The PDK used here is IHP SG13G2 with a modified .lib file: the timing, capacitance and power values were changed, while the .lef, .gds and wire RC files are unchanged. All results below are for the modified .lib, and differ from what the original PDK gives.

[config.mk]
export PLATFORM = ihp-sg13g2
export DESIGN_NAME = cm_config_engine_flat
export DESIGN_NICKNAME = d
export VERILOG_FILES = /design/src/rtl/cm_config_engine_if.sv /design/src/rtl/cm_config_engine.sv /design/src/flat_wrapper.sv
export SDC_FILE = /design/constraint.sdc
export NUM_CORES = 1
export LEC_CHECK = 0
export BUFFER_PORTS_ARGS = -buffer_cell sg13g2_buf_2
export CAP_MARGIN = 10
export CORE_MARGIN = 20
export CORE_UTILIZATION = 30
export DETAILED_ROUTE_END_ITERATION = 8
export LIB_FILES = /design/modified/sg13g2_stdcell_typ_1p20V_25C.lib
export PLACE_DENSITY = 0.56
export SYNTH_ARGS = -nofsm -noshare
export SYNTH_HDL_FRONTEND = slang
export SYNTH_SLANG_ARGS = --single-unit
[constraint.sdc]
create_clock -name Clk -period 5.63 [get_ports Clk]
set_clock_uncertainty 0.15 [all_clocks]
set_input_delay 0.8445 -clock Clk [delete_from_list [all_inputs] [get_ports Clk]]
set_output_delay 0.8445 -clock Clk [all_outputs]
set_load 0.01 [all_outputs]
[src/rtl/cm_config_engine_if.sv]
// Byte-stream and config-bus bundle for the Color Manager configuration engine.
// The engine (master) pops the RX FIFO and drives the held valid/ready config write.
interface cm_config_engine_if #(
    parameter int UART_DATA_WIDTH = 8,
    parameter int C_ADDR_WIDTH    = 4,
    parameter int C_DATA_WIDTH    = 14
);
    logic                       Empty;
    logic [UART_DATA_WIDTH-1:0] RXD_Data;
    logic                       Rd_En;
    logic                       C_Rdy;
    logic                       C_Valid;
    logic [C_ADDR_WIDTH-1:0]    C_Addr;
    logic [C_DATA_WIDTH-1:0]    C_Data;

    modport master (
        input  Empty, RXD_Data, C_Rdy,
        output Rd_En, C_Valid, C_Addr, C_Data
    );

    modport slave (
        output Empty, RXD_Data, C_Rdy,
        input  Rd_En, C_Valid, C_Addr, C_Data
    );
endinterface

[src/rtl/cm_config_engine.sv]
// Assembles FIFO bytes into command words, range-checks them and delivers
// config/colour writes on a held valid/ready bus with shadow status and error reporting.
module cm_config_engine #(
    parameter int UART_DATA_WIDTH = 8,
    parameter int WORD_BYTES      = 2,
    parameter int C_ADDR_WIDTH    = 4,
    parameter int C_DATA_WIDTH    = 14,
    parameter int NUM_CFG_REGS    = 4,
    parameter int CFG_REG_WIDTH   = 4,
    parameter logic [NUM_CFG_REGS*CFG_REG_WIDTH-1:0] REG_MAX        = 16'h2125,
    parameter logic [NUM_CFG_REGS*CFG_REG_WIDTH-1:0] DEFAULT_STATUS = 16'h0002,
    parameter logic [C_ADDR_WIDTH-1:0]               COLOR_ADDR     = 4'hF,
    parameter int TIMEOUT_CYCLES  = 16
) (
    input  logic                                  Clk,
    input  logic                                  Rst,
    cm_config_engine_if.master                    bus,
    output logic [NUM_CFG_REGS*CFG_REG_WIDTH-1:0] Config_Status,
    output logic [C_ADDR_WIDTH-1:0]               Config_Notification,
    output logic                                  Config_Notification_Valid,
    output logic [2:0]                            Config_Error,
    output logic                                  Error_Valid
);
    localparam int W      = WORD_BYTES * UART_DATA_WIDTH;
    localparam int BW     = $clog2(WORD_BYTES + 1);
    localparam int TW     = (TIMEOUT_CYCLES > 1) ? $clog2(TIMEOUT_CYCLES + 1) : 1;
    localparam logic TMO_EN = (TIMEOUT_CYCLES != 32'sd0);
    localparam logic [BW-1:0] BYTE_LAST = BW'(WORD_BYTES - 1);
    localparam logic [TW-1:0] TMO_LAST  = TW'(TIMEOUT_CYCLES - 1);
    localparam logic [C_ADDR_WIDTH:0] NUM_REGS_A = (C_ADDR_WIDTH + 1)'(NUM_CFG_REGS);

    typedef enum logic [2:0] {IDLE, ASSEMBLE, DECODE, DELIVER, ERR} state_t;

    state_t                   state_r;
    logic [W-1:0]             word_r;
    logic [BW-1:0]            byte_cnt_r;
    logic [TW-1:0]            tmo_cnt_r;
    logic                     is_cfg_r;
    logic                     dec_cfg_s;
    logic [2:0]               dec_err_s;
    logic [C_ADDR_WIDTH-1:0]  dec_addr_s;
    logic [C_DATA_WIDTH-1:0]  dec_data_s;
    logic [C_ADDR_WIDTH-1:0]  cfg_addr_s;
    logic [CFG_REG_WIDTH-1:0] cfg_val_s;

    function automatic logic [CFG_REG_WIDTH-1:0] reg_max_of(input logic [C_ADDR_WIDTH-1:0] addr);
        logic [CFG_REG_WIDTH-1:0] m;
        m = {CFG_REG_WIDTH{1'b0}};
        for (int i = 0; i < NUM_CFG_REGS; i++) begin
            m = (addr == C_ADDR_WIDTH'(i)) ? REG_MAX[i*CFG_REG_WIDTH +: CFG_REG_WIDTH] : m;
        end
        return m;
    endfunction

    // Wide scratch vector lets any source width be zero-extended or truncated.
    function automatic logic [C_DATA_WIDTH-1:0] resize_colour(input logic [W-1:0] word);
        logic [W+C_DATA_WIDTH-1:0] ext;
        ext = {(W + C_DATA_WIDTH){1'b0}};
        ext[W-3:0] = word[W-3:0];
        return ext[C_DATA_WIDTH-1:0];
    endfunction

    function automatic logic [C_DATA_WIDTH-1:0] resize_value(input logic [CFG_REG_WIDTH-1:0] v);
        logic [CFG_REG_WIDTH+C_DATA_WIDTH-1:0] ext;
        ext = {(CFG_REG_WIDTH + C_DATA_WIDTH){1'b0}};
        ext[CFG_REG_WIDTH-1:0] = v;
        return ext[C_DATA_WIDTH-1:0];
    endfunction

    // FIFO pop strobe: only while collecting bytes, forced low during reset.
    assign bus.Rd_En = !Rst && ((state_r == IDLE) || (state_r == ASSEMBLE)) && !bus.Empty;

    assign dec_cfg_s  = word_r[W-1];
    assign cfg_addr_s = word_r[W-2 -: C_ADDR_WIDTH];
    assign cfg_val_s  = word_r[CFG_REG_WIDTH-1:0];

    // Classify the assembled word and check it against the per-register limits.
    always_comb begin
        dec_err_s  = 3'd0;
        dec_addr_s = {C_ADDR_WIDTH{1'b0}};
        dec_data_s = {C_DATA_WIDTH{1'b0}};
        if (dec_cfg_s) begin
            dec_addr_s = cfg_addr_s;
            dec_data_s = resize_value(cfg_val_s);
            if ({1'b0, cfg_addr_s} >= NUM_REGS_A) begin
                dec_err_s = 3'd1;
            end else if (cfg_val_s > reg_max_of(cfg_addr_s)) begin
                dec_err_s = 3'd2;
            end else begin
                dec_err_s = 3'd0;
            end
        end else begin
            dec_addr_s = COLOR_ADDR;
            dec_data_s = resize_colour(word_r);
            if (word_r[W-2]) begin
                dec_err_s = 3'd3;
            end else begin
                dec_err_s = 3'd0;
            end
        end
    end

    // Main control FSM with all registered outputs.
    always_ff @(posedge Clk or posedge Rst) begin
        if (Rst) begin
            state_r                   <= IDLE;
            word_r                    <= {W{1'b0}};
            byte_cnt_r                <= {BW{1'b0}};
            tmo_cnt_r                 <= {TW{1'b0}};
            is_cfg_r                  <= 1'b0;
            bus.C_Valid               <= 1'b0;
            bus.C_Addr                <= {C_ADDR_WIDTH{1'b0}};
            bus.C_Data                <= {C_DATA_WIDTH{1'b0}};
            Config_Status             <= DEFAULT_STATUS;
            Config_Notification       <= {C_ADDR_WIDTH{1'b0}};
            Config_Notification_Valid <= 1'b0;
            Config_Error              <= 3'd0;
            Error_Valid               <= 1'b0;
        end else begin
            Config_Notification_Valid <= 1'b0;
            case (state_r)
                IDLE, ASSEMBLE: begin
                    if (bus.Rd_En) begin
                        word_r    <= (state_r == IDLE) ? W'(bus.RXD_Data)
                                                       : ((word_r << UART_DATA_WIDTH) | W'(bus.RXD_Data));
                        tmo_cnt_r <= {TW{1'b0}};
                        if (byte_cnt_r == BYTE_LAST) begin
                            byte_cnt_r <= {BW{1'b0}};
                            state_r    <= DECODE;
                        end else begin
                            byte_cnt_r <= byte_cnt_r + BW'(1);
                            state_r    <= ASSEMBLE;
                        end
                    end else if (state_r == ASSEMBLE && TMO_EN && tmo_cnt_r == TMO_LAST) begin
                        byte_cnt_r   <= {BW{1'b0}};
                        tmo_cnt_r    <= {TW{1'b0}};
                        Config_Error <= 3'd4;
                        Error_Valid  <= 1'b1;
                        state_r      <= ERR;
                    end else if (state_r == ASSEMBLE) begin
                        tmo_cnt_r <= tmo_cnt_r + TW'(1);
                    end else begin
                        tmo_cnt_r <= {TW{1'b0}};
                    end
                end
                DECODE: begin
                    tmo_cnt_r <= {TW{1'b0}};
                    if (dec_err_s != 3'd0) begin
                        Config_Error <= dec_err_s;
                        Error_Valid  <= 1'b1;
                        state_r      <= ERR;
                    end else begin
                        bus.C_Valid <= 1'b1;
                        bus.C_Addr  <= dec_addr_s;
                        bus.C_Data  <= dec_data_s;
                        is_cfg_r    <= dec_cfg_s;
                        state_r     <= DELIVER;
                    end
                end
                DELIVER: begin
                    if (bus.C_Rdy) begin
                        bus.C_Valid <= 1'b0;
                        if (is_cfg_r) begin
                            for (int i = 0; i < NUM_CFG_REGS; i++) begin
                                if (bus.C_Addr == C_ADDR_WIDTH'(i)) begin
                                    Config_Status[i*CFG_REG_WIDTH +: CFG_REG_WIDTH] <= bus.C_Data[CFG_REG_WIDTH-1:0];
                                end
                            end
                            Config_Notification       <= bus.C_Addr;
                            Config_Notification_Valid <= 1'b1;
                        end
                        state_r <= IDLE;
                    end else if (TMO_EN && tmo_cnt_r == TMO_LAST) begin
                        bus.C_Valid  <= 1'b0;
                        tmo_cnt_r    <= {TW{1'b0}};
                        Config_Error <= 3'd5;
                        Error_Valid  <= 1'b1;
                        state_r      <= ERR;
                    end else begin
                        tmo_cnt_r <= tmo_cnt_r + TW'(1);
                    end
                end
                ERR: begin
                    Error_Valid <= 1'b0;
                    state_r     <= IDLE;
                end
                default: begin
                    state_r <= IDLE;
                end
            endcase
        end
    end
endmodule

[src/flat_wrapper.sv]
// flat-port wrapper written by rule: the top's interface ports become plain ports
module cm_config_engine_flat 
#(
    parameter int UART_DATA_WIDTH = 8,
    parameter int WORD_BYTES      = 2,
    parameter int C_ADDR_WIDTH    = 4,
    parameter int C_DATA_WIDTH    = 14,
    parameter int NUM_CFG_REGS    = 4,
    parameter int CFG_REG_WIDTH   = 4,
    parameter logic [NUM_CFG_REGS*CFG_REG_WIDTH-1:0] REG_MAX        = 16'h2125,
    parameter logic [NUM_CFG_REGS*CFG_REG_WIDTH-1:0] DEFAULT_STATUS = 16'h0002,
    parameter logic [C_ADDR_WIDTH-1:0]               COLOR_ADDR     = 4'hF,
    parameter int TIMEOUT_CYCLES  = 16
)
  (Clk, Rst, Config_Status, Config_Notification, Config_Notification_Valid, Config_Error, Error_Valid, bus_Empty, bus_RXD_Data, bus_C_Rdy, bus_Rd_En, bus_C_Valid, bus_C_Addr, bus_C_Data);
  cm_config_engine_if #(.UART_DATA_WIDTH(UART_DATA_WIDTH), .C_ADDR_WIDTH(C_ADDR_WIDTH), .C_DATA_WIDTH(C_DATA_WIDTH)) bus_i ();
  input  logic Clk;
  input  logic Rst;
  output logic [NUM_CFG_REGS*CFG_REG_WIDTH-1:0] Config_Status;
  output logic [C_ADDR_WIDTH-1:0] Config_Notification;
  output logic Config_Notification_Valid;
  output logic [2:0] Config_Error;
  output logic Error_Valid;
  input wire logic [$bits(bus_i.Empty)-1:0] bus_Empty;
  input wire logic [$bits(bus_i.RXD_Data)-1:0] bus_RXD_Data;
  input wire logic [$bits(bus_i.C_Rdy)-1:0] bus_C_Rdy;
  output wire logic [$bits(bus_i.Rd_En)-1:0] bus_Rd_En;
  output wire logic [$bits(bus_i.C_Valid)-1:0] bus_C_Valid;
  output wire logic [$bits(bus_i.C_Addr)-1:0] bus_C_Addr;
  output wire logic [$bits(bus_i.C_Data)-1:0] bus_C_Data;
  assign bus_i.Empty = bus_Empty;
  assign bus_i.RXD_Data = bus_RXD_Data;
  assign bus_i.C_Rdy = bus_C_Rdy;
  assign bus_Rd_En = bus_i.Rd_En;
  assign bus_C_Valid = bus_i.C_Valid;
  assign bus_C_Addr = bus_i.C_Addr;
  assign bus_C_Data = bus_i.C_Data;
  cm_config_engine #(.UART_DATA_WIDTH(UART_DATA_WIDTH), .WORD_BYTES(WORD_BYTES), .C_ADDR_WIDTH(C_ADDR_WIDTH), .C_DATA_WIDTH(C_DATA_WIDTH), .NUM_CFG_REGS(NUM_CFG_REGS), .CFG_REG_WIDTH(CFG_REG_WIDTH), .REG_MAX(REG_MAX), .DEFAULT_STATUS(DEFAULT_STATUS), .COLOR_ADDR(COLOR_ADDR), .TIMEOUT_CYCLES(TIMEOUT_CYCLES)) u_core (.Clk(Clk), .Rst(Rst), .bus(bus_i), .Config_Status(Config_Status), .Config_Notification(Config_Notification), .Config_Notification_Valid(Config_Notification_Valid), .Config_Error(Config_Error), .Error_Valid(Error_Valid));
endmodule
[ihp-sg13g2_excerpts/config.mk]
# Excerpt of ihp-sg13g2/config.mk
# A value set with ?= is a default, which the design's own settings replace.
export DONT_USE_CELLS += \
sg13g2_lgcp_1 \
sg13g2_sighold \
sg13g2_slgcp_1 \
sg13g2_dfrbp_2
export CORE_MARGIN ?= 17.5
export PLACE_DENSITY ?= 0.65
export MIN_ROUTING_LAYER    ?= Metal2
export MAX_ROUTING_LAYER    ?= Metal5
[ihp-sg13g2_excerpts/tech.lef]
# Excerpt of ihp-sg13g2/lef/sg13g2_tech.lef
LAYER Metal2
  TYPE ROUTING ;
  DIRECTION VERTICAL ;
  PITCH 0.48 ;
  WIDTH 0.20 ;
END Metal2
LAYER Metal3
  TYPE ROUTING ;
  DIRECTION HORIZONTAL ;
  PITCH 0.42 ;
  WIDTH 0.20 ;
END Metal3
LAYER Metal4
  TYPE ROUTING ;
  DIRECTION VERTICAL ;
  PITCH 0.48 ;
  WIDTH 0.20 ;
END Metal4
LAYER Metal5
  TYPE ROUTING ;
  DIRECTION HORIZONTAL ;
  PITCH 0.42 ;
  WIDTH 0.20 ;
END Metal5
# Excerpt of ihp-sg13g2/lef/sg13g2_stdcell.lef
SITE CoreSite
  CLASS CORE ;
  SIZE 0.48 BY 3.78 ;
END CoreSite
[ihp-sg13g2_excerpts/setRC.tcl]
# Excerpt of ihp-sg13g2/setRC.tcl
# kohm/um and pF/um, for estimates until the routed wires are extracted.
set_layer_rc -layer Metal2 -resistance 2.53519E-03 -capacitance 1.69121E-04
set_layer_rc -layer Metal3 -resistance 1.54329E-03 -capacitance 1.82832E-04
set_layer_rc -layer Metal4 -resistance 6.31424E-04 -capacitance 1.66454E-04
set_layer_rc -layer Metal5 -resistance 6.84051E-04 -capacitance 8.57431E-05
set_wire_rc -signal -resistance 2.07259E-03 -capacitance 1.73072E-04
set_wire_rc -clock -resistance 2.48603E-03 -capacitance 1.44812E-04
[ihp-sg13g2_excerpts/modified/cells.lib]
/* Modified .lib (not the original IHP SG13G2 values) */
/* An excerpt, not the whole library; the values are the modified ones that the flow read. It holds,
   for a selection of cell families, the type with the most total area after synthesis of the first
   run. Some cells of the worst setup path after synthesis of the first run are included. Some of
   that path's arcs have their delay table, with only the index points near the path's slews and
   loads. The other tables are samples, cut to their first index points. Other cells, attributes and
   tables are omitted. */
/* /design/modified/sg13g2_stdcell_typ_1p20V_25C.lib (modified) */
library (sg13g2_stdcell_typ_1p20V_25C) {
  delay_model : table_lookup;
  capacitive_load_unit (1,pf);
  leakage_power_unit : "1pW";
  time_unit : "1ns";
  voltage_unit : "1V";
  nom_voltage : 1.2;
  power_lut_template (POWER_7x7ds1) {
    variable_1 : input_transition_time;
    variable_2 : total_output_net_capacitance;
  }
  lu_table_template (TIMING_DELAY_7x7ds1) {
    variable_1 : input_net_transition;
    variable_2 : total_output_net_capacitance;
  }
  power_lut_template (passive_POWER_7x1ds1) {
    variable_1 : input_transition_time;
  }
  cell (sg13g2_a21oi_1) {
    area : 9.072;
    cell_leakage_power : 107.608;
    pin (Y) {
      direction : "output";
      function : "!((A1*A2)+B1)";
      timing () {
        related_pin : "A1";
        timing_sense : negative_unate;
        timing_type : combinational;
        cell_rise (TIMING_DELAY_7x7ds1) {
          index_1 ("0.0186, 0.0966");
          index_2 ("0.001, 0.0234, 0.039");
          values ( \
            "0.0464411, 0.176916, 0.266049", \
            "0.0719213, 0.20905, 0.298603" \
          );
        }
      }
    }
    pin (A1) {
      direction : "input";
      capacitance : 0.00313448;
    }
    pin (A2) {
      direction : "input";
      capacitance : 0.00317147;
    }
    pin (B1) {
      direction : "input";
      capacitance : 0.00299342;
    }
  }
  cell (sg13g2_and2_1) {
    area : 9.072;
    cell_leakage_power : 115.592;
    pin (X) {
      direction : "output";
      function : "(A*B)";
      timing () {
        related_pin : "A";
        timing_sense : positive_unate;
        timing_type : combinational;
        cell_rise (TIMING_DELAY_7x7ds1) {
          index_1 ("0.0186, 0.0966");
          index_2 ("0.001, 0.0234");
          values ( \
            "0.0742532, 0.151292", \
            "0.110306, 0.188434" \
          );
        }
      }
    }
    pin (A) {
      direction : "input";
      capacitance : 0.00269511;
    }
    pin (B) {
      direction : "input";
      capacitance : 0.00268829;
    }
  }
  cell (sg13g2_buf_1) {
    area : 7.2576;
    cell_leakage_power : 130.174;
    pin (X) {
      direction : "output";
      function : "A";
      timing () {
        related_pin : "A";
        timing_sense : positive_unate;
        timing_type : combinational;
        cell_rise (TIMING_DELAY_7x7ds1) {
          index_1 ("0.3294, 0.6408");
          index_2 ("0.0234, 0.039, 0.0648, 0.108");
          values ( \
            "0.208785, 0.253572, 0.327331, 0.450964", \
            "0.256478, 0.300881, 0.374546, 0.49772" \
          );
        }
      }
    }
    pin (A) {
      direction : "input";
      capacitance : 0.00307821;
    }
  }
  cell (sg13g2_dfrbpq_1) {
    area : 48.9888;
    cell_leakage_power : 597.304;
    pin (Q) {
      direction : "output";
      function : "IQ";
      timing () {
        related_pin : "CLK";
        timing_sense : non_unate;
        timing_type : rising_edge;
        cell_rise (TIMING_DELAY_7x7ds1) {
          index_1 ("0.0186, 0.0966, 0.174");
          index_2 ("0.001, 0.0234, 0.039");
          values ( \
            "0.254789, 0.361136, 0.431741", \
            "0.316029, 0.423314, 0.494108", \
            "0.35787, 0.464957, 0.535734" \
          );
        }
      }
    }
    pin (CLK) {
      direction : "input";
      capacitance : 0.00288047;
      internal_power () {
        rise_power (passive_POWER_7x1ds1) {
          index_1 ("0.0186, 0.0966, 0.174");
          values ( \
            "0.00894791, 0.00863501, 0.00865639" \
          );
        }
      }
    }
    pin (D) {
      direction : "input";
      capacitance : 0.0014764;
    }
    pin (RESET_B) {
      direction : "input";
      capacitance : 0.00529013;
    }
    ff (IQ,IQN) {
      clear : "RESET_B'";
      clocked_on : "CLK";
      next_state : "D";
    }
  }
  cell (sg13g2_inv_1) {
    area : 5.4432;
    cell_leakage_power : 56.7029;
    pin (Y) {
      direction : "output";
      function : "!(A)";
      timing () {
        related_pin : "A";
        timing_sense : negative_unate;
        timing_type : combinational;
        cell_rise (TIMING_DELAY_7x7ds1) {
          index_1 ("0.0186, 0.0966, 0.174");
          index_2 ("0.001, 0.0234, 0.039");
          values ( \
            "0.0222099, 0.0916887, 0.138388", \
            "0.0430201, 0.137569, 0.186129", \
            "0.053416, 0.173912, 0.228136" \
          );
        }
      }
    }
    pin (A) {
      direction : "input";
      capacitance : 0.00398576;
    }
  }
  cell (sg13g2_mux2_1) {
    area : 18.144;
    cell_leakage_power : 381.825;
    pin (X) {
      direction : "output";
      function : "(!S*A0)+(S*A1)";
      timing () {
        related_pin : "A0";
        timing_sense : positive_unate;
        timing_type : combinational;
        cell_rise (TIMING_DELAY_7x7ds1) {
          index_1 ("0.0186, 0.0966, 0.174");
          index_2 ("0.001, 0.0234");
          values ( \
            "0.118199, 0.223855", \
            "0.171331, 0.277485", \
            "0.207488, 0.314977" \
          );
        }
      }
      internal_power () {
        related_pin : "S";
        rise_power (POWER_7x7ds1) {
          index_1 ("0.0186, 0.0966");
          index_2 ("0.001, 0.0234, 0.039");
          values ( \
            "0.00707988, 0.00737675, 0.0073982", \
            "0.00700864, 0.00729045, 0.007336" \
          );
        }
      }
    }
    pin (A0) {
      direction : "input";
      capacitance : 0.00364252;
    }
    pin (A1) {
      direction : "input";
      capacitance : 0.00377884;
    }
    pin (S) {
      direction : "input";
      capacitance : 0.00661591;
    }
  }
  cell (sg13g2_nand3_1) {
    area : 9.072;
    cell_leakage_power : 83.6974;
    pin (Y) {
      direction : "output";
      function : "!(A*B*C)";
      timing () {
        related_pin : "A";
        timing_sense : negative_unate;
        timing_type : combinational;
        cell_rise (TIMING_DELAY_7x7ds1) {
          index_1 ("0.0186, 0.0966");
          index_2 ("0.001, 0.0234, 0.039");
          values ( \
            "0.039965, 0.139444, 0.206897", \
            "0.076899, 0.206494, 0.276115" \
          );
        }
      }
    }
    pin (A) {
      direction : "input";
      capacitance : 0.00351332;
    }
    pin (B) {
      direction : "input";
      capacitance : 0.00367158;
    }
    pin (C) {
      direction : "input";
      capacitance : 0.00363459;
    }
  }
  cell (sg13g2_nor2b_1) {
    area : 9.072;
    cell_leakage_power : 199.295;
    pin (Y) {
      direction : "output";
      function : "!(A+!B_N)";
    }
    pin (A) {
      direction : "input";
      capacitance : 0.003362;
    }
    pin (B_N) {
      direction : "input";
      capacitance : 0.00260582;
    }
  }
  cell (sg13g2_nor3_1) {
    area : 9.072;
    pin (Y) {
      direction : "output";
      function : "!(A+B+C)";
      timing () {
        related_pin : "C";
        timing_sense : negative_unate;
        timing_type : combinational;
        cell_rise (TIMING_DELAY_7x7ds1) {
          index_1 ("0.0186, 0.0966");
          index_2 ("0.0234, 0.039, 0.0648");
          values ( \
            "0.276375, 0.423918, 0.667523", \
            "0.308146, 0.456268, 0.700541" \
          );
        }
      }
    }
    pin (A) {
      direction : "input";
      capacitance : 0.00346263;
    }
    pin (B) {
      direction : "input";
      capacitance : 0.0034756;
    }
    pin (C) {
      direction : "input";
      capacitance : 0.00333357;
    }
  }
  cell (sg13g2_o21ai_1) {
    area : 9.072;
    cell_leakage_power : 163.366;
    pin (Y) {
      direction : "output";
      function : "!((A1+A2)*B1)";
      timing () {
        related_pin : "A1";
        timing_sense : negative_unate;
        timing_type : combinational;
        cell_rise (TIMING_DELAY_7x7ds1) {
          index_1 ("0.0186, 0.0966");
          index_2 ("0.001, 0.0234");
          values ( \
            "0.124325, 0.415946", \
            "0.177348, 0.47622" \
          );
        }
      }
      internal_power () {
        related_pin : "B1";
        rise_power (POWER_7x7ds1) {
          index_1 ("0.0186, 0.0966");
          index_2 ("0.001, 0.0234");
          values ( \
            "0.00181245, 0.00236207", \
            "0.00164831, 0.00210947" \
          );
        }
      }
    }
    pin (A1) {
      direction : "input";
      capacitance : 0.00333783;
    }
    pin (A2) {
      direction : "input";
      capacitance : 0.00330719;
    }
    pin (B1) {
      direction : "input";
      capacitance : 0.00317753;
    }
  }
  cell (sg13g2_or2_1) {
    area : 9.072;
    cell_leakage_power : 180.385;
    pin (X) {
      direction : "output";
      function : "(A+B)";
      timing () {
        related_pin : "A";
        timing_sense : positive_unate;
        timing_type : combinational;
        cell_fall (TIMING_DELAY_7x7ds1) {
          index_1 ("0.0186, 0.0966, 0.174");
          index_2 ("0.001, 0.0234");
          values ( \
            "0.127038, 0.215605", \
            "0.167261, 0.256954", \
            "0.195355, 0.287355" \
          );
        }
      }
    }
    pin (A) {
      direction : "input";
      capacitance : 0.00281437;
    }
    pin (B) {
      direction : "input";
      capacitance : 0.00261872;
    }
  }
}
Results with the modified .lib:
-- The excerpt's cells in the synthesized netlist of the first run
- instances and area (library cell ; count ; area of all instances (um2)):
    dfrbpq_1 ; 71 ; 3478.2
    mux2_1 ; 48 ; 870.9
    o21ai_1 ; 22 ; 199.6
    nand3_1 ; 16 ; 145.2
    nor2b_1 ; 12 ; 108.9
    inv_1 ; 18 ; 98.0
    a21oi_1 ; 8 ; 72.6
    buf_1 ; 8 ; 58.1
    and2_1 ; 4 ; 36.3
    or2_1 ; 3 ; 27.2
    nor3_1 ; 2 ; 18.1
    other types (14) ; 46 ; 446.2
    total ; 258 ; 5559.2

-- Slew, load and delay along the worst setup path after synthesis of the first run
Ideal clock, no wire load.
- kind: input -> output
- input arrival: 0.8445 ns
- arcs (library cell ; timing arc ; transitions ; input slew (ns) ; output load (pF) ; cell delay (ns)):
    or2_1 ; A->X ; fall->fall ; 0.0000 ; 0.0067 ; 0.1400
    nor3_1 ; C->Y ; fall->rise ; 0.0527 ; 0.0271 ; 0.3249
    buf_1 ; A->X ; rise->rise ; 0.4002 ; 0.0446 ; 0.2804
- data arrival time: 1.5898 ns
- required time: 4.6355 ns
- path slack: 3.0457 ns

Results with the modified .lib:
==> results of run 1 <==
-- sequential cells by signal, summed over array words and instances, names as in the netlist --
| name | count |
|---|---|
| u_core.byte_cnt_r | 2 |
| u_core.bus.C_Data | 14 |
| u_core.Config_Notification_Valid | 1 |
| u_core.bus.C_Addr | 4 |
| u_core.Error_Valid | 1 |
| u_core.word_r | 16 |
| u_core.Config_Notification | 4 |
| u_core.is_cfg_r | 1 |
| u_core.Config_Error | 3 |
| u_core.bus.C_Valid | 1 |
| u_core.tmo_cnt_r | 5 |
| u_core.Config_Status | 16 |
| u_core.state_r | 3 |
-- through the flow --
stage / util / instance area (um2) / worst slack [ns]
after floorplan: - / 5560 / 2.75
after global placement: 0.344 / 6190 / 2.65
after detailed placement: 0.344 / 6190 / 2.62
after CTS: 0.370 / 6650 / 2.92
after global routing: 0.370 / 6650 / 2.83
final: 0.370 / 6650 / 2.93
-- logic make-up after synthesis --
kind of cell,Yosys count,synth area share
compound gates,39,0.0685
buf+inv,27,0.0294
flops,71,0.626
mux,48,0.157
simple gates,73,0.120
-- cell type report --
| class | count | area, um2 |
|---|---|---|
| Fill cell | 1124 | 11300 |
| Multi-Input combinational cell | 160 | 1920 |
| Sequential cell | 71 | 3480 |
| Clock buffer | 26 | 457 |
| Timing Repair Buffer | 81 | 689 |
| Inverter | 19 | 105 |
-- worst max path at each step --
stage	start	to	slack, ns	cells after the start
after CTS	Rst	bus_Rd_En	2.92	4
after detailed placement	Rst	u_core.word_r[10]	2.62	8
final	Rst	bus_Rd_En	2.93	4
after global placement	bus_C_Rdy	u_core.Config_Status[13]	2.65	6
after floorplan	Rst	u_core.Config_Error[0]	2.75	1
after global routing	u_core.state_r[2]	u_core.bus.C_Data[11]	2.83	8
-- cell usage in the layout (no fill, tap or decap) --
cell / instances
sg13g2_or2_1: 3
sg13g2_inv_2: 1
sg13g2_nand2_1: 14
sg13g2_nor4_2: 1
sg13g2_nand4_1: 2
sg13g2_a21oi_1: 8
sg13g2_nor3_1: 2
sg13g2_buf_8: 16
sg13g2_inv_1: 18
sg13g2_a21o_1: 4
sg13g2_nand2b_1: 3
sg13g2_buf_4: 1
sg13g2_nor3_2: 2
sg13g2_nand2_2: 1
sg13g2_buf_2: 56
sg13g2_nor2b_1: 12
sg13g2_and2_1: 4
sg13g2_nor2_1: 9
sg13g2_nand3b_1: 1
sg13g2_a221oi_1: 1
sg13g2_a22oi_1: 4
sg13g2_nor4_1: 2
sg13g2_mux2_1: 48
sg13g2_o21ai_1: 22
sg13g2_or4_1: 1
sg13g2_buf_1: 34
sg13g2_nand3_1: 16
sg13g2_dfrbpq_1: 71
-- power by group through the flow --
stage                     Combinational [mW]  Clock, mW  Sequential (mW)
after floorplan                        0.194          0            0.823
after CTS                              0.352      0.424            0.821
after global placement                 0.349          0            0.825
after detailed placement               0.350          0            0.827
final                                  0.341      0.418            0.816
after global routing                   0.384      0.444            0.833
-- metal layers --
metal / vias to the layer above / track usage / wire (um)
Metal2: 929 / 0.101 / 4750
Metal5: - / 0 / 0
Metal3: 10 / 0.0799 / 4990
Metal1: 1143 / - / -
Metal4: 0 / 0 / 61
==> out/metrics.sh, run 1 <==
CORE_REGION_AREA_UM2=18000
CRITICAL_PATH.STARTPOINT_TYPE='input port'
MIN_TO='u_core.tmo_cnt_r[4]'
SYNTH_SEQ_CELLS=71
SYNTHDOMINANTAREACELLTYPE='sg13g2_dfrbpq_1'
DIEHEIGHT_UM=176
AREA.GROWTH.SYNTH_TO_FINAL_PCT=19.6
FINAL_HOLD_VIOS=0
SWITCHING_POWER_mW=0.421
TRACK_USAGE=0.0446
PLACE.GP.CONGESTION=0.503
POWER.DENSITY_nW_PER_UM2=237
YOSYS-TOP-CELLS-COUNT='sg13g2_dfrbpq_1 (71), sg13g2_mux2_1 (48), sg13g2_o21ai_1 (22)'
SLOWEST_CELL_ON_THE_CRITICAL_PATH='sg13g2_nor3_1'
FIN_WORST_HOLD_SLACK_NS=0.278
DIE_AREA_UM2=31000
TIMING.CRITICAL_PATH.MAX_DELAY_FAMILY='simple AND/OR/NAND/NOR gates'
P_TOTAL_mW=1.57
PLACE.DETAILED.HPWL_MM=7.54
DP.CELLS=331
TAP_CELLS=0
SETUP_TNS_NS=0
TOP_PORTS=57
SYNTH_WARNINGS=1
INITIAL_UTILIZATION=0.309
VDD.IR_DROP.WORST_mV=1.96
LAYOUT_WORST_PATH_CYCLE_SHARE=0.479
TIMING.SETUP.CRITICAL_PATH_CLASS='input port to output pin'
CLOCK-SINKS=71
SEQUENTIALPOWERSHARE=0.518
HP-CLASS='flop to flop'
MAXSLEWHEADROOM=0.789
SYNTH_AREA_UM2=5560
WORST_EP_REQUIRED_TIME_NS=4.64
DRTANTENNAVIOLNETS=0
VIOLATIONS='fanout limit'
SYN-INSTANCE-COUNT=258
GLOBAL_ROUTE_WIRE_LENGTH_BEFORE_REPAIR_MM=15.2
DRV_CAP=0
CLOCK_TREE.ROOT_CELL='sg13g2_buf_4'
SEQ_AREA_FRAC_SYNTH=0.626
FINISH.CELL_COUNT_WITHOUT_FILLERS=357
TIMING_MAX_TRANSITION_VIOLATIONS_FINAL=0
DRIVE_ABOVE_1_SHARE=0.218
FINAL-SETUP-VIOL-COUNT=0
MAX_SLEW.WORST_PIN.SLEW_NS=0.528
END_KIND='output pin'
SWITCHING_SHARE=0.268
NUM_ROWS=35
WORST-R2R-CELL-COUNT=8
DRT_ITER0_DRC=58
DRV_FANOUT=1
WORSTREG2REGEND='u_core.bus.C_Data[11]'
FINALWIRELENGTH_MM=9.81
POST-SYNTH-TOP-AREA-FRACTION=0.626
TIMING.FMAX_GHz=0.371
PATH_MAX_FANOUT=7
POST_LAYOUT_MIN_PERIOD_NS=2.70
NNETSFINAL=362
SHARE_COMB_OF_TOTAL_POWER=0.217
TRITONCTS_BUFFER_COUNT=17
REG2REG_SLACK_NS=3.07
YOSYS.CELL_TYPES.COUNT=25
HOLD_PATH.STARTPOINT='u_core.tmo_cnt_r[4]'
PATH_BUF_INV=2
WORSTHOLDPATHCELLS=1
DIE_W_UM=176
CRIT_CHAIN='buf_2, or2_1, nor3_1, buf_2'
SYNTHTOPCELLSBYAREA='sg13g2_dfrbpq_1 (63%), sg13g2_mux2_1 (16%), sg13g2_o21ai_1 (3.6%), sg13g2_nand3_1 (2.6%), sg13g2_nor2b_1 (2.0%)'
CTS.PATH.MAX_BUFFERS=2
NUMBER_OF_BUFFERS_INSERTED_FOR_HOLD_REPAIR_AFTER_CLOCK_TREE_SYNTHESIS=0
TOTAL_LEAKAGE_POWER_nW=646
CLOCKPOWERSHARE=0.265
POST-SYNTH-TOP-COUNT-CELL='sg13g2_dfrbpq_1'
TIMING.CRITICAL_PATH.ARRIVAL_NS=1.70
VIAS_PER_CELL=5.83
DRT-WIRELENGTH-PER-CELL_UM=27.5
UNREPAIRED_SETUP_ENDPOINTS_AFTER_GLOBAL_ROUTING='false'
CLKSLEWWORSTSETUPHOLDPATHS_NS=0.04
NUMBER_OF_GLOBAL_ROUTE_VIAS_BEFORE_REPAIR=2278
CELLINTERNALPOWER_mW=1.15
PLACE.PORT_BUFFERS=56
N_ANTENNA_CELL=0
TRITONCTS='built'
CRITICAL-PATH-MAX-STAGE-DELAY_NS=0.41
OVERALL_OVERFLOW_REMAINING_AFTER_GLOBAL_ROUTE=0
LAUNCH_POINT_OF_THE_WORST_REG_TO_REG_PATH='u_core.state_r[2]'
RESULT_OF_THE_RUN='finished, violations left'
CTS-HTREE-LEVELS=4
YOSYS_MOST_USED_DFF='sg13g2_dfrbpq_1'
REMAINING_DRC_ERRORS=0
POST_CTS_RESIZE_COUNT=0
DRTPASS1ITERATIONS=4
ROUTED-VIA-COUNT=2082
CLOCK_LATENCY_NS=0.39
SYNTHESIS.NETS=270
POSTCTSSETUPBUFFERS=0
LARGEST_NET_DEGREE_AT_THE_START_OF_GLOBAL_ROUTING=17
GRT_ANTENNA_BEFORE_REPAIR=0
CPMOSTUSEDCELL='sg13g2_buf_2'
SYN_AVG_CELL_AREA_UM2=21.5
Power figures use the tool's default switching activity.
==> run 2: changes to the inputs <==
--- a/config.mk
+++ b/config.mk
@@ -11,7 +11,7 @@
 export CORE_UTILIZATION = 30
 export DETAILED_ROUTE_END_ITERATION = 8
 export LIB_FILES = /design/modified/sg13g2_stdcell_typ_1p20V_25C.lib
-export PLACE_DENSITY = 0.56
+export PLACE_DENSITY = 0.58
 export SYNTH_ARGS = -nofsm -noshare
 export SYNTH_HDL_FRONTEND = slang
 export SYNTH_SLANG_ARGS = --single-unit
==> constraint.sdc (replaced) <==
create_clock -name Clk -period 2.36 [get_ports Clk]
set_clock_uncertainty 0.15 [all_clocks]
set_input_delay 0.354 -clock Clk [delete_from_list [all_inputs] [get_ports Clk]]
set_output_delay 0.354 -clock Clk [all_outputs]
set_load 0.01 [all_outputs]
Results with the modified .lib:
==> run 2 against run 1 <==
Against the previous run: the run still ends with fanout limit unresolved; count of clock-buffer cells in the layout unchanged; combinational power up 150%; worst hold slack worse by 0.19 ns; flip-flop and latch count unchanged; die area unchanged; non-clock buffer count up 16; worst setup slack worse by 2.7 ns; clock power up 140%; critical path type is now flop to flop; largest cell class unchanged.
==> out/metrics.sh, run 2 (synthesis results as in run 1) <==
POSTPLACECELLAREA_UM2=6270
MULTI_INPUT_COMB_AREA_UM2=1920
OVERALL_OVERFLOW_REMAINING_AFTER_GLOBAL_ROUTE=0
FILLERS=1119
POST_LAYOUT_MIN_PERIOD_NS=2.13
DRT-WIRELENGTH-PER-CELL_UM=26.8
AREA.GROWTH.SYNTH_TO_FINAL_PCT=21.9
WORST-R2R-CELL-COUNT=6
NNETSFINAL=378
FINAL-SETUP-VIOL-COUNT=0
DRV_FANOUT=1
DRV_CAP=0
WORSTHOLDPATHCELLS=2
INITIAL_UTILIZATION=0.309
SEQUENTIALPOWERSHARE=0.517
CLOCK_TREE.ROOT_CELL='sg13g2_buf_4'
VIAS_PER_CELL=5.79
SETUP_TNS_NS=0
END_KIND='flop'
TOP_PORTS=57
CORE_REGION_AREA_UM2=18000
DRTPASS1ITERATIONS=4
DRIVE_ABOVE_1_SHARE=0.225
CLOCK-SINKS=71
TOTAL_LEAKAGE_POWER_nW=639
REMAINING_DRC_ERRORS=0
RESULT_OF_THE_RUN='finished, violations left'
DIE_W_UM=176
TIMING.CRITICAL_PATH.ARRIVAL_NS=2.16
NUMBER_OF_GLOBAL_ROUTE_VIAS_BEFORE_REPAIR=2326
FINISH.CELL_COUNT_WITHOUT_FILLERS=373
VIOLATIONS='fanout limit'
REG_TOP3='u_core.Config_Status (16), u_core.word_r (16), u_core.bus.C_Data (14)'
ROUTED-VIA-COUNT=2161
SWITCHING_POWER_mW=1.02
PLACE.DETAILED.HPWL_MM=7.57
GRT_ANTENNA_BEFORE_REPAIR=0
TIMING.FMAX_GHz=0.469
N_ANTENNA_CELL=0
PLACE.GP.CONGESTION=0.508
PATH_MAX_FANOUT=6
POST_ROUTE_STANDARD_CELL_AREA_EXCLUDING_FILLERS_UM2=6780
DRT_ITER0_DRC=49
CLOCKPOWERSHARE=0.260
CRITICAL_PATH.STARTPOINT_TYPE='flop'
FINAL_HOLD_VIOS=0
TRACK_USAGE=0.0440
CLOCK_LATENCY_NS=0.39
TAP_CELLS=0
POWER.DENSITY_nW_PER_UM2=558
P_TOTAL_mW=3.78
TIMING.SETUP.CRITICAL_PATH_CLASS='flop to flop'
VDD.IR_DROP.WORST_mV=3.88
GLOBAL_ROUTE_WIRE_LENGTH_BEFORE_REPAIR_MM=15.0
DIE_AREA_UM2=31000
CLKSLEWWORSTSETUPHOLDPATHS_NS=0.04
DP.CELLS=340
NUM_ROWS=35
MOST_FREQUENT_CELLS_IN_THE_LAYOUT='sg13g2_dfrbpq_1 (71), sg13g2_buf_2 (60), sg13g2_mux2_1 (48), sg13g2_buf_1 (46), sg13g2_o21ai_1 (22)'
LAYOUT_WORST_PATH_CYCLE_SHARE=0.903
UNREPAIRED_SETUP_ENDPOINTS_AFTER_GLOBAL_ROUTING='false'
SHARE_COMB_OF_TOTAL_POWER=0.223
TIMING_MAX_TRANSITION_VIOLATIONS_FINAL=0
TRITONCTS_BUFFER_COUNT=17
DIEHEIGHT_UM=176
MAXSLEWHEADROOM=0.885
CTS-HTREE-LEVELS=4
PLACE.PORT_BUFFERS=56
CELLINTERNALPOWER_mW=2.77
CTS.PATH.MAX_BUFFERS=2
MAX_SLEW.WORST_PIN.SLEW_NS=0.289
LARGEST_NET_DEGREE_AT_THE_START_OF_GLOBAL_ROUTING=17
SWITCHING_SHARE=0.268
HP-CLASS='input port to flop'
MOST_COMMON_CELL_AFTER_LAYOUT_FILL_AND_TAPS_ASIDE='sg13g2_dfrbpq_1'
TRITONCTS='built'
FOOTPRINT_OF_THE_FLIP_FLOPS_AND_LATCHES_UM2=3480
DRTANTENNAVIOLNETS=0
FINALWIRELENGTH_MM=10.0
WORST_EP_REQUIRED_TIME_NS=2.39
run 2: cell count changes in the layout (fill, tap and decap cells not counted), sizes merged:
cell | previous run | this run
buf | 107 | 123
run 2: repair_timing:
item	4_1_cts	5_1_grt
setup buffers	0	7
setup endpoints to repair	0	10
hold buffers	0	0
gates resized for setup	0	1
run 2: power groups by stage:
stage          Clock, mW  Combinational [mW]  Sequential, mW
4_1_cts             1.01               0.853            1.96
5_1_grt             1.05               0.941            2.00
3_3_place_gp           0               0.842            1.97
6_report           0.984               0.843            1.96
3_5_place_dp           0               0.846            1.98
2_1_floorplan          0               0.462            1.96
run 2: cell type report:
class,count,share of cell area
Sequential cell,71,0.513
Clock buffer,26,0.0675
Multi-Input combinational cell,160,0.284
Timing Repair Buffer,97,0.120
Inverter,19,0.0158
run 2: per-stage QoR:
step | hold WS [ns] | setup WS [ns] | utilization
final | 0.0910 | 0.229 | 0.377
after global placement | 0.260 | 0.208 | 0.349
after detailed placement | 0.259 | 0.158 | 0.349
after CTS | 0.0729 | 0.135 | 0.374
after floorplan | 0.245 | 0.184 | -
after global routing | 0.0561 | 0.00659 | 0.377
run 2: metal layers:
layer	up-vias	GRT usage	wire length, um
Metal2	957	0.101	5070
Metal1	1183	-	-
Metal5	-	0	0
Metal3	21	0.0777	4820
Metal4	0	0	105
run 2: critical path: stages, from the launching register on:
cell and delay, ns:
sg13g2_dfrbpq_1 0.39, sg13g2_nand4_1 0.29, sg13g2_or2_1 0.27, sg13g2_a221oi_1 0.20, sg13g2_o21ai_1 0.20, sg13g2_inv_1 0.16
sg13g2_mux2_1 0.29
run 2: path summary, 6_finish.rpt:
check	slack, ns	to	start
setup / recovery	0.23	u_core.Config_Error[0]	u_core.tmo_cnt_r[0]
max in group asynchronous	1.31	u_core.Config_Status[4]	Rst
min in group asynchronous	0.16	u_core.bus.C_Addr[3]	Rst
hold / removal	0.09	u_core.word_r[7]	bus_RXD_Data[7]
setup reg to reg	0.23	u_core.Config_Error[0]	u_core.tmo_cnt_r[0]
hold reg to reg	0.28	u_core.tmo_cnt_r[4]	u_core.tmo_cnt_r[4]
==> run 3: changes to the inputs <==
--- a/config.mk
+++ b/config.mk
@@ -11,7 +11,7 @@
 export CORE_UTILIZATION = 30
 export DETAILED_ROUTE_END_ITERATION = 8
 export LIB_FILES = /design/modified/sg13g2_stdcell_typ_1p20V_25C.lib
-export PLACE_DENSITY = 0.58
+export PLACE_DENSITY = 0.57
 export SYNTH_ARGS = -nofsm -noshare
 export SYNTH_HDL_FRONTEND = slang
 export SYNTH_SLANG_ARGS = --single-unit
Results with the modified .lib:
==> run 3 against run 2 <==
Against the previous run: the run still ends with fanout limit unresolved; core utilization shrank 0.20 points; register-to-register slack lost 0.04 ns; sequential share of layout area grew 0.28 points; sequential power about the same; cell count decreased by 1.6%; first-iteration DRC count up 18%; clock power up 0.5%; wire length fell by 1.8%; critical path depth did not move; die area is the same; worst setup slack got worse by 0.045 ns; critical path type unchanged; critical endpoint unchanged; largest power group unchanged.
==> out/metrics.sh, run 3 (synthesis results as in run 1) <==
PATH_BUF_INV=1
VIOLATIONS='fanout limit'
AREA.GROWTH.SYNTH_TO_FINAL_PCT=21.2
OVERALL_OVERFLOW_REMAINING_AFTER_GLOBAL_ROUTE=0
REG_TOP3='u_core.Config_Status (16), u_core.word_r (16), u_core.bus.C_Data (14)'
HP-CLASS='input port to flop'
NUMBER_OF_BUFFERS_INSERTED_FOR_HOLD_REPAIR_AFTER_CLOCK_TREE_SYNTHESIS=0
MAXSLEWHEADROOM=0.878
TIMING.CRITICAL_PATH.TO='u_core.Config_Error[0]'
POST_CTS_RESIZE_COUNT=0
DIE_W_UM=176
DIEHEIGHT_UM=176
RESULT_OF_THE_RUN='finished, violations left'
UNREPAIRED_SETUP_ENDPOINTS_AFTER_GLOBAL_ROUTING='false'
MOST_FREQUENT_CELLS_IN_THE_LAYOUT='sg13g2_dfrbpq_1 (71), sg13g2_buf_2 (58), sg13g2_mux2_1 (48), sg13g2_buf_1 (40), sg13g2_o21ai_1 (22)'
TIMING_MAX_TRANSITION_VIOLATIONS_FINAL=0
DRV_CAP=0
NUMBER_OF_GLOBAL_ROUTE_VIAS_BEFORE_REPAIR=2291
NUM_ROWS=35
PLACE.GP.CONGESTION=0.504
CRITICAL_PATH.STARTPOINT_TYPE='flop'
CTS.PATH.MAX_BUFFERS=2
DRT_ITER0_DRC=58
CLKSLEWWORSTSETUPHOLDPATHS_NS=0.04
NUMBER_OF_GATES_ON_THE_WORST_PATH_WITH_BUFFERS_COUNTED=6
FINAL_UTIL=0.375
LARGEST_NET_DEGREE_AT_THE_START_OF_GLOBAL_ROUTING=17
SETUP_TNS_NS=0
FINAL_HOLD_VIOS=0
GRT_ANTENNA_BEFORE_REPAIR=0
LAYOUT_WORST_PATH_CYCLE_SHARE=0.922
TOP_PORTS=57
DRTPASS1ITERATIONS=4
MOST_COMMON_CELL_AFTER_LAYOUT_FILL_AND_TAPS_ASIDE='sg13g2_dfrbpq_1'
TIMING.CRITICAL_PATH.ARRIVAL_NS=2.22
CLOCK-SINKS=71
TIMING.SETUP.CRITICAL_PATH_CLASS='flop to flop'
CRITICAL-PATH-MAX-STAGE-DELAY_NS=0.37
POWER.DENSITY_nW_PER_UM2=560
CLOCK_LATENCY_NS=0.39
CRIT_START='u_core.tmo_cnt_r[2]'
CTS-HTREE-LEVELS=4
POST_LAYOUT_MIN_PERIOD_NS=2.18
LAUNCH_POINT_OF_THE_WORST_REG_TO_REG_PATH='u_core.tmo_cnt_r[2]'
REMAINING_DRC_ERRORS=0
VIAS_PER_CELL=5.81
GLOBAL_ROUTE_WIRE_LENGTH_BEFORE_REPAIR_MM=15.3
FILLERS=1123
FINALWIRELENGTH_MM=9.82
TRITONCTS='built'
TOTAL_LEAKAGE_POWER_nW=639
DRT-WIRELENGTH-PER-CELL_UM=26.8
WORSTHOLDPATHCELLS=2
PLACE.PORT_BUFFERS=56
TRITONCTS_BUFFER_COUNT=17
END_KIND='flop'
CLOCK_TREE.ROOT_CELL='sg13g2_buf_4'
WORST-R2R-CELL-COUNT=6
CORE_REGION_AREA_UM2=18000
DRTANTENNAVIOLNETS=0
REG2REG_SLACK_NS=0.18
POSTCTSSETUPBUFFERS=0
WORSTREG2REGEND='u_core.Config_Error[0]'
FINAL-SETUP-VIOL-COUNT=0
VDD.IR_DROP.WORST_mV=7.69
TRACK_USAGE=0.0450
ROUTED-VIA-COUNT=2131
PATH_MAX_FANOUT=5
PLACE.DETAILED.HPWL_MM=7.66
INITIAL_UTILIZATION=0.309
NNETSFINAL=372
TIMING.CRITICAL_PATH.MAX_DELAY_FAMILY='simple AND/OR/NAND/NOR gates'
CRIT_CHAIN='nand4_1, or2_1, a221oi_1, o21ai_1, inv_1, mux2_1'
DRV_FANOUT=1
DIE_AREA_UM2=31000
DRIVE_ABOVE_1_SHARE=0.226
MAX_SLEW.WORST_PIN.SLEW_NS=0.305
N_ANTENNA_CELL=0
TIMING.FMAX_GHz=0.460
WORST_EP_REQUIRED_TIME_NS=2.40
TAP_CELLS=0
SLOWEST_CELL_ON_THE_CRITICAL_PATH='sg13g2_dfrbpq_1'
## run 3: changes by cell type in the layout (fill, tap and decap cells not counted)
cell            previous run  this run
sg13g2_buf_1              46        40
sg13g2_buf_2              60        58
sg13g2_buf_4               1         3
sg13g2_nand2_1            13        14
sg13g2_nand2_2             2         1
## run 3: where the power goes
part	internal, mW	switching [mW]	total, mW
logic	0.410	0.419	0.829
clock network	0.627	0.362	0.989
registers	1.73	0.228	1.96
## run 3: worst min-delay path by stage
stage | to | slack (ns) | start
after global routing | u_core.word_r[5] | 0.06 | bus_RXD_Data[5]
after global placement | u_core.tmo_cnt_r[4] | 0.26 | u_core.tmo_cnt_r[4]
after CTS | u_core.word_r[1] | 0.07 | bus_RXD_Data[1]
after detailed placement | u_core.tmo_cnt_r[4] | 0.26 | u_core.tmo_cnt_r[4]
after floorplan | u_core.tmo_cnt_r[4] | 0.24 | u_core.tmo_cnt_r[4]
final | u_core.word_r[1] | 0.08 | bus_RXD_Data[1]
## run 3: through the flow
| stage | power [mW] | cells | cell area, um2 | setup WS [ns] | hold WS (ns) |
|---|---|---|---|---|---|
| CTS | 3.83 | 367 | 6740 | 0.170 | 0.0713 |
| global placement | 2.83 | 341 | 6280 | 0.221 | 0.264 |
| detailed placement | 2.83 | 341 | 6280 | 0.191 | 0.263 |
| finish | 3.78 | 367 | 6740 | 0.184 | 0.0849 |
| floorplan | 2.42 | 258 | 5560 | 0.184 | 0.245 |
| global route | 3.98 | 367 | 6740 | 0.0229 | 0.0602 |
## run 3: cell type report
class,instances,area [um2],area share
multi-input cells,160,1920,0.285
inverters,19,107,0.0159
repair buffers,91,780,0.116
flip-flops and latches,71,3480,0.516
clock buffers,26,457,0.0678
## run 3: worst register-to-register path: stages, from the launching register on
cell and delay (ns):
sg13g2_dfrbpq_1 0.37, sg13g2_nand4_1 0.29, sg13g2_or2_1 0.30, sg13g2_a221oi_1 0.21, sg13g2_o21ai_1 0.20, sg13g2_inv_1 0.17, sg13g2_mux2_1 0.29
## run 3: per-layer routing
layer | GRT usage | wire length, um | up-vias
Metal1 | - | - | 1166
Metal2 | 0.106 | 4930 | 953
Metal3 | 0.0768 | 4850 | 12
Metal4 | 0 | 52 | 0
Metal5 | 0 | 0 | -
